File: src/rtl/clkdiv_pkg.sv
// Shared constants and helpers for the multi-channel clock-enable divider.
// Optional phase-align input is enabled with `define CLKDIV_SYNC_EN.
package clkdiv_pkg;

    localparam int DIV_STALL     = 0;
    localparam int WIDTH_DEFAULT = 24;

    typedef logic [WIDTH_DEFAULT-1:0] div_t;

    // Channel-select width; a single channel still gets a 1-bit select.
    function automatic int ch_idx_w(input int n);
        return (n > 1) ? $clog2(n) : 1;
    endfunction

endpackage

File: src/rtl/clkdiv_if.sv
// Control/status bundle for clkdiv_multi; sync_i exists only with `define CLKDIV_SYNC_EN.
interface clkdiv_if #(
    parameter int NCH   = 4,
    parameter int WIDTH = 24
);
    localparam int CHW = clkdiv_pkg::ch_idx_w(NCH);

    logic [NCH-1:0]   en_i;
    logic             load_i;
    logic [CHW-1:0]   load_ch_i;
    logic [WIDTH-1:0] load_div_i;
    logic [NCH-1:0]   tick_o;
    logic [NCH-1:0]   slowclk_o;
    logic [NCH-1:0]   pending_o;
`ifdef CLKDIV_SYNC_EN
    logic             sync_i;

    modport master (
        output en_i, load_i, load_ch_i, load_div_i, sync_i,
        input  tick_o, slowclk_o, pending_o
    );
    modport slave (
        input  en_i, load_i, load_ch_i, load_div_i, sync_i,
        output tick_o, slowclk_o, pending_o
    );
`else
    modport master (
        output en_i, load_i, load_ch_i, load_div_i,
        input  tick_o, slowclk_o, pending_o
    );
    modport slave (
        input  en_i, load_i, load_ch_i, load_div_i,
        output tick_o, slowclk_o, pending_o
    );
`endif

endinterface

File: src/rtl/clkdiv_chan.sv
// One divider channel: counter, active/shadow divisor, tick, slow clock, pending flag.
// With `define CLKDIV_SYNC_EN a sync input phase-aligns the channel.
module clkdiv_chan
    import clkdiv_pkg::*;
#(
    parameter int          WIDTH       = 24,
    parameter int unsigned DEFAULT_DIV = 25000
) (
    input  logic             clk,
    input  logic             rst,
    input  logic             en,
`ifdef CLKDIV_SYNC_EN
    input  logic             sync,
`endif
    input  logic             load,
    input  logic [WIDTH-1:0] load_div,
    output logic             tick,
    output logic             slowclk,
    output logic             pending
);

    logic [WIDTH-1:0] cnt;
    logic [WIDTH-1:0] div;
    logic [WIDTH-1:0] shadow;
    logic             stalled;
    logic             run;
    logic             term;

    always_comb begin
        stalled = (div == WIDTH'(DIV_STALL));
        run     = en && !stalled;
        term    = run && (cnt == div - WIDTH'(1));
    end

    always_ff @(posedge clk) begin
        if (rst) begin
            cnt     <= '0;
            div     <= WIDTH'(DEFAULT_DIV);
            shadow  <= '0;
            pending <= 1'b0;
            tick    <= 1'b0;
            slowclk <= 1'b0;
        end
`ifdef CLKDIV_SYNC_EN
        else if (sync) begin
            cnt     <= '0;
            slowclk <= 1'b0;
            tick    <= 1'b0;
            pending <= 1'b0;
            if (load)
                div <= load_div;
            else if (pending)
                div <= shadow;
        end
`endif
        else begin
            tick <= term;
            if (term) begin
                cnt     <= '0;
                slowclk <= ~slowclk;
            end else if (run) begin
                cnt <= cnt + WIDTH'(1);
            end

            // Idle/stalled channels and terminal edges take a new divisor at once;
            // a running channel parks it in the shadow until its period ends.
            if (load) begin
                if (!run || term) begin
                    div     <= load_div;
                    pending <= 1'b0;
                    if (!run)
                        cnt <= '0;
                end else begin
                    shadow  <= load_div;
                    pending <= 1'b1;
                end
            end else if (pending && (term || !en)) begin
                div     <= shadow;
                pending <= 1'b0;
                if (!en)
                    cnt <= '0;
            end
        end
    end

endmodule

File: src/rtl/clkdiv_multi.sv
// N-channel programmable clock-enable generator with per-channel runtime divisors.
// `define CLKDIV_SYNC_EN adds bus.sync_i for phase-aligning all channels.
module clkdiv_multi
    import clkdiv_pkg::*;
#(
    parameter int          NCH         = 4,
    parameter int          WIDTH       = 24,
    parameter int unsigned DEFAULT_DIV = 25000
) (
    input logic     clk,
    input logic     rst,
    clkdiv_if.slave bus
);

    localparam int CHW = ch_idx_w(NCH);

    logic [NCH-1:0] load_str;

    // Out-of-range channel numbers match no index and are dropped.
    always_comb begin
        load_str = '0;
        for (int unsigned i = 0; i < NCH; i++) begin
            if (bus.load_i && (bus.load_ch_i == CHW'(i)))
                load_str[i] = 1'b1;
        end
    end

    for (genvar g = 0; g < NCH; g++) begin : g_ch
        clkdiv_chan #(
            .WIDTH       (WIDTH),
            .DEFAULT_DIV (DEFAULT_DIV)
        ) u_chan (
            .clk      (clk),
            .rst      (rst),
            .en       (bus.en_i[g]),
`ifdef CLKDIV_SYNC_EN
            .sync     (bus.sync_i),
`endif
            .load     (load_str[g]),
            .load_div (bus.load_div_i),
            .tick     (bus.tick_o[g]),
            .slowclk  (bus.slowclk_o[g]),
            .pending  (bus.pending_o[g])
        );
    end

endmodule

File: src/flat_wrapper.sv
// flat-port wrapper written by rule: the top's interface ports become plain ports
module clkdiv_multi_flat import clkdiv_pkg::*;
#(
    parameter int          NCH         = 4,
    parameter int          WIDTH       = 24,
    parameter int unsigned DEFAULT_DIV = 25000
)
  (clk, rst, bus_en_i, bus_load_i, bus_load_ch_i, bus_load_div_i, bus_tick_o, bus_slowclk_o, bus_pending_o);
  clkdiv_if #(.NCH(NCH), .WIDTH(WIDTH)) bus_i ();
  input logic clk;
  input logic rst;
  input wire logic [$bits(bus_i.en_i)-1:0] bus_en_i;
  input wire logic [$bits(bus_i.load_i)-1:0] bus_load_i;
  input wire logic [$bits(bus_i.load_ch_i)-1:0] bus_load_ch_i;
  input wire logic [$bits(bus_i.load_div_i)-1:0] bus_load_div_i;
  output wire logic [$bits(bus_i.tick_o)-1:0] bus_tick_o;
  output wire logic [$bits(bus_i.slowclk_o)-1:0] bus_slowclk_o;
  output wire logic [$bits(bus_i.pending_o)-1:0] bus_pending_o;
  assign bus_i.en_i = bus_en_i;
  assign bus_i.load_i = bus_load_i;
  assign bus_i.load_ch_i = bus_load_ch_i;
  assign bus_i.load_div_i = bus_load_div_i;
  assign bus_tick_o = bus_i.tick_o;
  assign bus_slowclk_o = bus_i.slowclk_o;
  assign bus_pending_o = bus_i.pending_o;
  clkdiv_multi #(.NCH(NCH), .WIDTH(WIDTH), .DEFAULT_DIV(DEFAULT_DIV)) u_core (.clk(clk), .rst(rst), .bus(bus_i));
endmodule
File: config.mk
export PLATFORM = asap7
export DESIGN_NAME = clkdiv_multi_flat
export DESIGN_NICKNAME = d
export VERILOG_FILES = /design/src/rtl/clkdiv_pkg.sv /design/src/rtl/clkdiv_if.sv /design/src/rtl/clkdiv_chan.sv /design/src/rtl/clkdiv_multi.sv /design/src/flat_wrapper.sv
export SDC_FILE = /design/constraint.sdc
export NUM_CORES = 1
export LEC_CHECK = 0
export ABC_CLOCK_PERIOD_IN_PS = 682
export BUFFER_PORTS_ARGS = -buffer_cell BUFx2_ASAP7_75t_R
export CAP_MARGIN = 40
export CORE_ASPECT_RATIO = 0.8
export CORE_MARGIN = 1
export CORE_UTILIZATION = 50
export CORNER = WC
export CTS_BUF_LIST = BUFx16f_ASAP7_75t_R
export DETAILED_ROUTE_END_ITERATION = 6
export MAX_ROUTING_LAYER = M5
export PLACE_DENSITY = 0.74
export SETUP_SLACK_MARGIN = 50.0
export SLEW_MARGIN = 20
export SYNTH_ARGS = -nofsm -noshare
export SYNTH_HDL_FRONTEND = slang
export SYNTH_SLANG_ARGS = --single-unit
File: constraint.sdc
# times in ps, capacitances in fF
create_clock -name clk -period 682 [get_ports clk]
set_input_delay 136.4 -clock clk [delete_from_list [all_inputs] [get_ports clk]]
set_output_delay 136.4 -clock clk [all_outputs]
set_load 3 [all_outputs]
==> summary.txt, run 1 <==
Status
  – Outcome: completed

Die
  – I/O Pins: 45
  – Core region area: 516 µm²
  – Row count: 75
  – Die width: 27.5 µm
  – DIE AREA: 617 µm²
  – Initial core utilization: 50.5%
  – Chip Height: 22.4 µm

CTS
  – Htree depth: 1
  – Clock root buffer: BUFx16f
  – Worst skew pair latency: 101 ps
  – Num CTS Buffers: 18
  – Reg clk slew, reported paths: 23 ps
  – CTS Hold Bufs: 0
  – Max clock buf depth: 3
  – TritonCTS clock tree: done
  – Number of clock sinks: 300

Timing
  – Clk_skew: 10.1 ps
  – Fin. Hold Viols: 0
  – Worst Slack Setup Final: 17.4 ps
  – RSZ-0062 raised after global routing: true
  – Relative slew slack: 32.3%
  – Least-Margin Pin Slew: 217 ps
  – Final setup TNS: 0 ps
  – Minimum clock period: 665 ps
  – Final Setup Violations: 0
  – Pins Over Slew Limit: 0
  – FMAX: 1.50 GHz
  – Fin crit share: 97.5%

Setup path
  – CP bufs+invs: 3
  – Top fanout value on the critical path: 6
  – Crit-path leading delay family: simple AND/OR/NAND/NOR gates
  – CP max stage cell: DFFHQNx1
  – Flop-to-flop setup slack: 17 ps
  – Critical path depth: 12
  – Max incr delay on CP: 103 ps
  – WS Path Type: register to register
  – CP required: 760 ps
  – Crit path top cell by count: OR4x1
  – Crit path arrival time: 743 ps
  – Critical Path End: u_core.g_ch[0].u_chan.div[14]
  – Reg-to-reg endpoint: u_core.g_ch[0].u_chan.div[14]
  – FF-to-FF Start: u_core.g_ch[0].u_chan.div[5]
  – FF-to-FF path depth: 12
  – Worst-path cell chain: BUFx3, NAND2x2, OR5x1, AO221x1, OR4x1, OR3x1, OR4x1, AO21x2, BUFx6f, BUFx12f, AND4x1, AOI21x1
  – Crit path launch: u_core.g_ch[0].u_chan.div[5]
  – CP Launch Type: register
  – CP endpoint kind: register

Logic synthesis
  – Unique masters post-synth: 41
  – Synth Register Bits: 300
  – Yosys top cell by area: DFFHQNx1
  – Synth top area share: 33.6%
  – Syn_nets: 2070
  – Register area share after synthesis: 33.6%
  – Synth area leaders: DFFHQNx1 34%, OA211x2 8.3%, NAND2x1 8.2%
  – Ys Warns: 1
  – Synth Instances: 2037
  – Asr flop ratio synth: 0%
  – Syn Area/Cell: 0.128 µm²
  – Top FF cell, synth: DFFHQNx1
  – Synth Cell Area: 261 µm²

Finish
  – Fillers: 2473
  – Final #Nets: 2178
  – Fraction of layout cells with a size suffix above 1: 43.9%
  – Most common cell after layout, fill and taps aside: DFFHQNx1
  – Ant diodes: 0
  – Area Overhead vs Synth: 11.0%
  – Most frequent cells in the layout: 300 x DFFHQNx1, 231 x NAND2x1, 202 x BUFx2, 185 x OA211x2, 116 x AND3x1

GRT
  – Total GRT Usage: 13.0%
  – First-pass GRT wire length: 8.34 mm
  – Largest net degree at the start of global routing: 60
  – Vias in the first global route: 16700
  – GRT overflow: 0
  – GR Util M4: 1.59%
  – M3 Use GR: 19.2%
  – M2 Use GR: 26.8%
  – Most Crowded Layer GR: M2

Power and ir drop
  – Psw: 214 µW
  – Share of power burned in registers: 50.1%
  – Leak: 4.32 µW
  – Maximum VDD drop: 2.10 mV
  – Pwr dens: 2990 nW/µm²
  – Clock Power Share: 36.7%
  – Pint: 647 µW
  – Combinational share of power: 13.2%
  – Switching share of total power: 24.8%

Routing
  – DRT Pass-1 Iters: 4
  – Routed wire length: 5.44 mm
  – Antenna Nets Post-Route: 0
  – Post-route DRC: 0
  – 1st-iter DRT viols: 565
  – Avg Vias per Cell: 7.96
  – Via count: 18700
  – WL/cell: 2.32 µm

Place
  – Placer congestion estimate: 0.650
  – Pre-CTS setup slack: -10.6 ps
  – Dpl hpwl: 3.57 mm
  – # port buffers: 44

Worst hold path
  – Hold crit path type: register to register
  – Min-Delay Startpoint: u_core.g_ch[2].u_chan.pending

Flow run
  – Max Cap Viol: 0
==> Yosys cell counts (all sizes together) (4+ instances only) <==
master	instances
OA21	53
OR3	81
NOR3	6
AND2	69
AOI21	24
NAND3	10
NAND2	245
BUF	239
AND3	123
XNOR2	92
NOR2	66
OR4	54
OA211	185
XOR2	77
AND5	24
AO31	4
OR2	50
OAI21	43
OR5	16
INV	87
AND4	83
AOI211	9
DFFHQN	300
AO21	86
==> cells by family after synthesis <==
kind of cell | share of synthesized area [%]
flip-flops | 33.6
buffers and inverters | 8.39
AND/OR/NAND/NOR | 29.8
XOR/XNOR | 10.4
AO/OA/AOI/OAI | 17.9
==> worst min path at each step <==
stage,slack [ps],to,cells past startpoint
after global routing,102,u_core.g_ch[2].u_chan.pending,1
after CTS,98,u_core.g_ch[2].u_chan.pending,1
final,97,u_core.g_ch[2].u_chan.pending,1
after floorplan,91,u_core.g_ch[3].u_chan.pending,1
after detailed placement,97,u_core.g_ch[2].u_chan.pending,1
after global placement,96,u_core.g_ch[2].u_chan.pending,1
==> sequential cells by signal (all words and copies together), names as in the netlist <==
signal,count
u_core.g_ch.u_chan.slowclk,4
u_core.g_ch.u_chan.shadow,96
u_core.g_ch.u_chan.tick,4
u_core.g_ch.u_chan.cnt,96
u_core.g_ch.u_chan.div,96
u_core.g_ch.u_chan.pending,4
==> power by group through the flow <==
stage / combinational (µW) / sequential [µW] / clock, µW
6_report: 114 / 434 / 318
5_1_grt: 119 / 434 / 332
4_1_cts: 108 / 434 / 319
3_5_place_dp: 98.3 / 448 / 0
3_3_place_gp: 97.3 / 447 / 0
2_1_floorplan: 89.8 / 447 / 0
==> worst register-to-register path: cells and delay by family (launching register included) <==
| kind | cells | stage delay, ps |
|---|---|---|
| and+or+nand+nor | 6 | 297 |
| DFF | 1 | 103 |
| buffers and inverters | 3 | 115 |
| AOI/OAI and AO/OA | 3 | 126 |
==> area by class of cell <==
type                       count  area (µm²)  area share (%)
clock buffer                  21        6.74            2.33
multi-input combinational   1421         156            53.9
inverter                      87        3.86            1.34
timing repair buffer         317        29.1            10.1
sequential                   300        87.5            30.2
tap                          188        5.48            1.90
clock inverter                10       0.612           0.212
==> stage by stage <==
stage	utilization, %	cells	cell area, µm²	total power, µW	hold slack, ps
global placement	51.1	2168	264	545	95.9
floorplan	-	2037	266	537	91.0
finish	56.0	2344	289	866	97.3
global route	56.0	2344	289	885	102
detailed placement	51.1	2168	264	546	96.9
CTS	54.6	2292	282	861	97.7
==> per-layer routing <==
layer	vias up	routed length, µm	share of wire [%]
M1	7267	-	-
M2	10300	2210	41
M3	1004	2540	47
M4	61	613	11
M5	0	76	1.4
M6	0	0	0
M7	-	0	0
==> timing repair <==
item / CTS / global route
endpoints found under the setup margin: 260 / 233
cloned: 20 / 10
hold endpoints to repair: 0 / 0
pin swaps: 54 / 47
setup buffers: 73 / 42
resized for setup: 80 / 81
No activity file was read; power rests on OpenSTA's default activity.
==> inputs of run 2 (changes only) <==
--- a/config.mk
+++ b/config.mk
@@ -5,7 +5,8 @@
 export SDC_FILE = /design/constraint.sdc
 export NUM_CORES = 1
 export LEC_CHECK = 0
-export ABC_CLOCK_PERIOD_IN_PS = 682
+export ABC_AREA = 1
+export ABC_CLOCK_PERIOD_IN_PS = 533
 export BUFFER_PORTS_ARGS = -buffer_cell BUFx2_ASAP7_75t_R
 export CAP_MARGIN = 40
 export CORE_ASPECT_RATIO = 0.8
==> constraint.sdc (replaced) <==
# times in ps, capacitances in fF
create_clock -name clk -period 533 [get_ports clk]
set_input_delay 106.6 -clock clk [delete_from_list [all_inputs] [get_ports clk]]
set_output_delay 106.6 -clock clk [all_outputs]
set_load 3 [all_outputs]
==> run 2 against run 1 <==
  * The flow now finishes with violations (setup timing)
  * Area after synthesis is 18% higher
  * Critical path type unchanged
  * Highest routed layer unchanged
  * Critical path depth is 5 higher
  * Cell count is 41% higher
  * Total power is 49% higher
  * Largest cell class unchanged
  * Sequential cell count stayed put
  * Critical endpoint is now u_core.g_ch[0].u_chan.div[17]
==> summary.txt, run 2 <==
Die
  – Row count: 81
  – Core region area: 606 µm²
  – DIE AREA: 720 µm²
  – I/O Pins: 45
  – Die width: 29.8 µm
  – Chip Height: 24.2 µm
  – Initial core utilization: 50.8%

Finish
  – Fin util: 62.4%
  – Final #Nets: 3130
  – Fraction of layout cells with a size suffix above 1: 37.8%
  – Ant diodes: 0
  – Fillers: 2963
  – Area Overhead vs Synth: 22.7%
  – Most common cell after layout, fill and taps aside: BUFx2
  – Multi-input gate area: 205 µm²
  – Finished Cell Area: 378 µm²
  – Top flop regs: u_core.g_ch.u_chan.cnt x96, u_core.g_ch.u_chan.div x96, u_core.g_ch.u_chan.shadow x96
  – Register Area: 87.5 µm²
  – Most frequent cells in the layout: 509 x BUFx2, 343 x NOR2x1, 300 x DFFHQNx1, 260 x INVx1, 239 x NAND2x1

Logic synthesis
  – Synth top area share: 28.4%
  – Synth Cell Area: 308 µm²
  – Synth Instances: 2534
  – Synth Register Bits: 300
  – Unique masters post-synth: 43
  – Synth area leaders: DFFHQNx1 28%, NOR2x1 10%, XOR2x2 8.6%
  – Syn Area/Cell: 0.122 µm²
  – Register area share after synthesis: 28.4%
  – Top FF cell, synth: DFFHQNx1
  – Yosys top cell by area: DFFHQNx1
  – Asr flop ratio synth: 0%
  – Most common library cells after synthesis: 368 x NOR2x1, 300 x DFFHQNx1, 269 x INVx1
  – Top-count cell post-synth: NOR2x1
  – Ys Warns: 1
  – Syn_nets: 2567

Setup path
  – CP Launch Type: register
  – CP endpoint kind: register
  – Max incr delay on CP: 95 ps
  – CP bufs+invs: 3
  – Top fanout value on the critical path: 7
  – Crit path arrival time: 751 ps
  – CP required: 612 ps
  – WS Path Type: register to register
  – Crit-path leading delay family: simple AND/OR/NAND/NOR gates
  – Worst-path cell chain: NAND2x1, NOR2x1, NAND2x2, NOR2x2, BUFx3, AND3x1, OAI21x1, NOR2x1, NAND2x1, NOR2x2, NAND3x2, AOI21x1, OAI21x1, BUFx10, BUFx12f, OAI21x1, NOR2x1
  – CP max stage cell: DFFHQNx1

Routing
  – WL M2: 2.77 mm
  – WL/cell: 2.13 µm
  – WL M3: 3.46 mm
  – Top layer in use: M5
  – M4 WL: 721 µm
  – Avg Vias per Cell: 7.02
  – Antenna Nets Post-Route: 0
  – Via count: 23300
  – Post-route DRC: 0
  – 1st-iter DRT viols: 353
  – Routed wire length: 7.05 mm
  – DRT Pass-1 Iters: 4

Timing
  – Clk_skew: 12.2 ps
  – RSZ-0062 raised after global routing: true
  – Worst Slack Setup Final: -140 ps
  – Final setup TNS: -35094 ps
  – Fin crit share: 126%
  – Worst hold slack: 46.1 ps
  – Relative slew slack: 26.0%
  – Fin. Hold Viols: 0
  – Pins Over Slew Limit: 0
  – Final Setup Violations: 300
  – Least-Margin Pin Slew: 237 ps
  – FMAX: 1.49 GHz
  – Minimum clock period: 673 ps

GRT
  – First-pass GRT wire length: 10.8 mm
  – Largest net degree at the start of global routing: 72
  – Vias in the first global route: 21600
  – GRT overflow: 0
  – Total GRT Usage: 14.9%

Place
  – Pre-CTS setup slack: -135 ps
  – # port buffers: 44
  – Placed cell area: 352 µm²
  – Dpl hpwl: 5.23 mm
  – Placer congestion estimate: 0.670

Status
  – Failing checks: setup timing
  – Outcome: complete, but fails checks

Power and ir drop
  – Leak: 5.47 µW
  – Maximum VDD drop: 2.37 mV
  – Pwr dens: 3410 nW/µm²

Flow run
  – Max Cap Viol: 0

CTS
  – Htree depth: 1
  – Number of clock sinks: 300
  – Clock root buffer: BUFx16f
  – Max clock buf depth: 3
  – Num CTS Buffers: 19
  – TritonCTS clock tree: done
  – Worst skew pair latency: 104 ps
  – Reg clk slew, reported paths: 22 ps

Worst hold path
  – Hold crit path type: input port to register
==> run 2: cell types whose count changed after synthesis, moves of 40 or more <==
cell / before / now
NAND3x1: 10 / 63
NOR3x1: 6 / 46
OAI21x1: 43 / 125
BUFx2: 202 / 88
OR3x1: 80 / 19
AND4x1: 81 / 24
AOI21x1: 24 / 180
XNOR2x2: 92 / 42
AO21x1: 85 / 222
INVx1: 87 / 269
XOR2x2: 77 / 166
OR4x1: 54 / 13
OA211x2: 185 / 2
NOR2x1: 65 / 368
==> run 2: per-stage QoR <==
| stage | power, µW | std cells |
|---|---|---|
| final | 1290 | 3312 |
| after floorplan | 791 | 2534 |
| after detailed placement | 852 | 3192 |
| after global placement | 849 | 3192 |
| after CTS | 1280 | 3282 |
| after global routing | 1320 | 3312 |
==> run 2: what timing repair did <==
item	4_1_cts	5_1_grt
endpoints found under the setup margin	300	300
hold endpoints to repair	0	0
setup buffers	38	21
pin swaps	39	80
gates resized for setup	119	94
gates cloned	19	9
hold buffers	0	0
==> run 2: layer usage <==
metal | vias up | GRT usage (%)
M1 | 9247 | -
M2 | 12700 | 28.6
M3 | 1203 | 23.7
M4 | 62 | 1.76
M5 | 0 | 1.22
M6 | 0 | -
M7 | - | -
==> run 2: worst paths after layout <==
| kind | from | to | slack [ps] | cells after the start |
|---|---|---|---|---|
| max reg2reg | u_core.g_ch[0].u_chan.div[7] | u_core.g_ch[0].u_chan.div[17] | -140 | 17 |
| min | rst | u_core.g_ch[3].u_chan.slowclk | 46 | 2 |
| max | u_core.g_ch[0].u_chan.div[7] | u_core.g_ch[0].u_chan.div[17] | -140 | 17 |
| min reg2reg | u_core.g_ch[1].u_chan.slowclk | u_core.g_ch[1].u_chan.slowclk | 92 | 2 |
==> run 2: area by class of cell <==
cell class                      instances  share of cell area [%]
Clock inverter                         11                   0.262
Multi-Input combinational cell       1839                    54.2
Tap cell                              203                    1.57
Clock buffer                           22                    1.87
Inverter                              276                    3.31
Timing Repair Buffer                  661                    15.7
Sequential cell                       300                    23.1
==> run 2: worst register-to-register path, stage delays in order, from the launching register on <==
cell and delay [ps]:
DFFHQNx1 95, NAND2x1 38, NOR2x1 37, NAND2x2 46, NOR2x2 36, BUFx3 34
AND3x1 24, OAI21x1 20, NOR2x1 31, NAND2x1 34, NOR2x2 34, NAND3x2 32
AOI21x1 19, OAI21x1 40, BUFx10 56, BUFx12f 36, OAI21x1 17, NOR2x1 22
==> run 2: kinds of logic (layout without fill, tap and decap cells) <==
| group | count (synthesis) | count (layout) | share of synthesized area, % |
|---|---|---|---|
| simple gates | 1062 | 1062 | 34.1 |
| compound gates | 566 | 566 | 19.3 |
| buf+inv | 395 | 970 | 7.16 |
| flops | 300 | 300 | 28.4 |
| xor+xnor | 211 | 211 | 11.0 |
==> run 2: where the power goes <==
part / switching (µW) / internal, µW / total [µW] / leakage [µW]
registers: 14.1 / 550 / 565 / 0.791
clock network: 198 / 228 / 426 / 0.167
logic: 156 / 138 / 299 / 4.51
==> inputs of run 3 (changes only) <==
--- a/config.mk
+++ b/config.mk
@@ -6,7 +6,7 @@
 export NUM_CORES = 1
 export LEC_CHECK = 0
 export ABC_AREA = 1
-export ABC_CLOCK_PERIOD_IN_PS = 533
+export ABC_CLOCK_PERIOD_IN_PS = 850
 export BUFFER_PORTS_ARGS = -buffer_cell BUFx2_ASAP7_75t_R
 export CAP_MARGIN = 40
 export CORE_ASPECT_RATIO = 0.8
@@ -16,7 +16,7 @@
 export CTS_BUF_LIST = BUFx16f_ASAP7_75t_R
 export DETAILED_ROUTE_END_ITERATION = 6
 export MAX_ROUTING_LAYER = M5
-export PLACE_DENSITY = 0.74
+export PLACE_DENSITY = 0.71
 export SETUP_SLACK_MARGIN = 50.0
 export SLEW_MARGIN = 20
 export SYNTH_ARGS = -nofsm -noshare
==> constraint.sdc (replaced) <==
# times in ps, capacitances in fF
create_clock -name clk -period 850 [get_ports clk]
set_input_delay 170 -clock clk [delete_from_list [all_inputs] [get_ports clk]]
set_output_delay 170 -clock clk [all_outputs]
set_load 3 [all_outputs]
==> run 3 against run 2 <==
  * The run now ends clean
  * Clock skew down 1.2 ps
  * Total power down 40%
  * Cell count down 18%
  * Non-clock buffer count down 580
  * Clock-buffer cell count up 1
  * Clock power down 35%
  * Utilization down 9.7 points
  * Sequential cell count unchanged
==> summary.txt, run 3 (synthesis results as in run 2) <==
Status
  – Outcome: completed

Routing
  – Top layer in use: M5
  – DRT Pass-1 Iters: 4
  – WL M2: 2.71 mm
  – Antenna Nets Post-Route: 0
  – WL M3: 2.97 mm
  – Via count: 20400
  – 1st-iter DRT viols: 433
  – M4 WL: 527 µm
  – Post-route DRC: 0
  – Avg Vias per Cell: 7.48
  – WL/cell: 2.31 µm
  – Routed wire length: 6.30 mm

Die
  – Row count: 81
  – Core region area: 606 µm²
  – DIE AREA: 720 µm²
  – I/O Pins: 45
  – Chip Height: 24.2 µm
  – Die width: 29.8 µm
  – Initial core utilization: 50.8%

CTS
  – Number of clock sinks: 300
  – Htree depth: 1
  – Reg clk slew, reported paths: 24 ps
  – CTS Hold Bufs: 0
  – TritonCTS clock tree: done
  – Worst skew pair latency: 104 ps
  – Max clock buf depth: 3
  – Num CTS Buffers: 19
  – Clock root buffer: BUFx16f

Finish
  – Area Overhead vs Synth: 3.76%
  – Top flop regs: u_core.g_ch.u_chan.cnt x96, u_core.g_ch.u_chan.div x96, u_core.g_ch.u_chan.shadow x96
  – Fraction of layout cells with a size suffix above 1: 20.8%
  – Most frequent cells in the layout: 367 x NOR2x1, 300 x DFFHQNx1, 268 x INVx1, 261 x NAND2x1, 222 x AO21x1
  – Final #Nets: 2550
  – Fillers: 3079
  – Ant diodes: 0
  – Most common cell after layout, fill and taps aside: NOR2x1
  – Non-filler cells, final: 2732

Power and ir drop
  – Maximum VDD drop: 1.68 mV
  – Pwr dens: 2430 nW/µm²
  – Leak: 4.03 µW

GRT
  – First-pass GRT wire length: 9.78 mm
  – GRT overflow: 0
  – Total GRT Usage: 13.6%
  – Largest net degree at the start of global routing: 68
  – Vias in the first global route: 18500

Setup path
  – FF-to-FF path depth: 13
  – CP Launch Type: register
  – CP endpoint kind: register
  – WS Path Type: register to register
  – Top fanout value on the critical path: 43
  – Crit path arrival time: 848 ps
  – CP required: 921 ps

Timing
  – Final setup TNS: 0 ps
  – Final Setup Violations: 0
  – Clk_skew: 11.0 ps
  – Pins Over Slew Limit: 0
  – Fin. Hold Viols: 0
  – Fin crit share: 91.4%
  – Relative slew slack: 27.8%
  – RSZ-0062 raised after global routing: false
  – FMAX: 1.29 GHz
  – Minimum clock period: 777 ps
  – Least-Margin Pin Slew: 231 ps

Place
  – # port buffers: 44
  – Placer congestion estimate: 0.687
  – Dpl hpwl: 4.84 mm
  – Placed insts: 2697

Worst hold path
  – Hold Path Depth: 2
  – Hold crit path type: register to register

Flow run
  – Max Cap Viol: 0
## run 3: changes by cell type in the layout (fill, tap and decap cells not counted), sizes merged
cell	change
INV	-2
BUF	-579
CKINVDC	+1
## run 3: stage by stage
stage / utilization (%) / hold WS (ps) / worst slack, ps / area [µm²] / total power, µW
after floorplan: - / 89.9 / 149 / 308 / 491
after global placement: 51.3 / 91.7 / 88.6 / 311 / 507
after detailed placement: 51.3 / 94.8 / 83.1 / 311 / 508
after CTS: 52.7 / 94.9 / 73.3 / 319 / 778
after global routing: 52.8 / 100 / 50.2 / 320 / 795
final: 52.8 / 93.9 / 73.2 / 320 / 776
## run 3: path summary, 6_finish.rpt
| kind | startpoint | to | slack (ps) |
|---|---|---|---|
| worst max-delay path | u_core.g_ch[3].u_chan.div[0] | u_core.g_ch[3].u_chan.shadow[19] | 73 |
| worst min-delay path | u_core.g_ch[1].u_chan.slowclk | u_core.g_ch[1].u_chan.slowclk | 94 |
| worst max register to register | u_core.g_ch[3].u_chan.div[0] | u_core.g_ch[3].u_chan.shadow[19] | 73 |
| worst min register to register | u_core.g_ch[1].u_chan.slowclk | u_core.g_ch[1].u_chan.slowclk | 94 |
## run 3: report_power, final
part | total (µW) | switching [µW] | internal, µW
sequential | 359 | 13.1 | 345
combinational | 140 | 79.9 | 56.6
clock | 278 | 127 | 151
## run 3: critical path, cell delays in order (launching register included)
cell      delay, ps
DFFHQNx1        110
NAND2x2          43
NOR2x1           45
NAND2x2          53
NOR2x1           51
NAND3x1          56
XNOR2x2          71
OAI21x1          17
NOR3x1           41
NAND2x2          38
NAND3x2          26
BUFx3            98
AO21x1           65
AOI21x1          20
## run 3: cell type report
cell class / instances / area, µm² / share of cell area, %
clock buffers: 23 / 7.38 / 2.31
clock inverters: 10 / 1.34 / 0.420
inverters: 276 / 12.3 / 3.84
multi-input cells: 1839 / 199 / 62.1
flip-flops and latches: 300 / 87.5 / 27.4
well taps: 203 / 5.92 / 1.85
repair buffers: 81 / 6.66 / 2.08
## run 3: timing repair
item | 4_1_cts | 5_1_grt
gates resized for setup | 0 | 1
setup endpoints to repair | 0 | 6
setup buffers | 0 | 2
## run 3: metal layers
layer	up-vias	GRT usage, %
M1	8100	-
M2	11300	27.2
M3	961	20.6
M4	72	1.63
M5	0	1.10
M6	0	-
M7	-	-
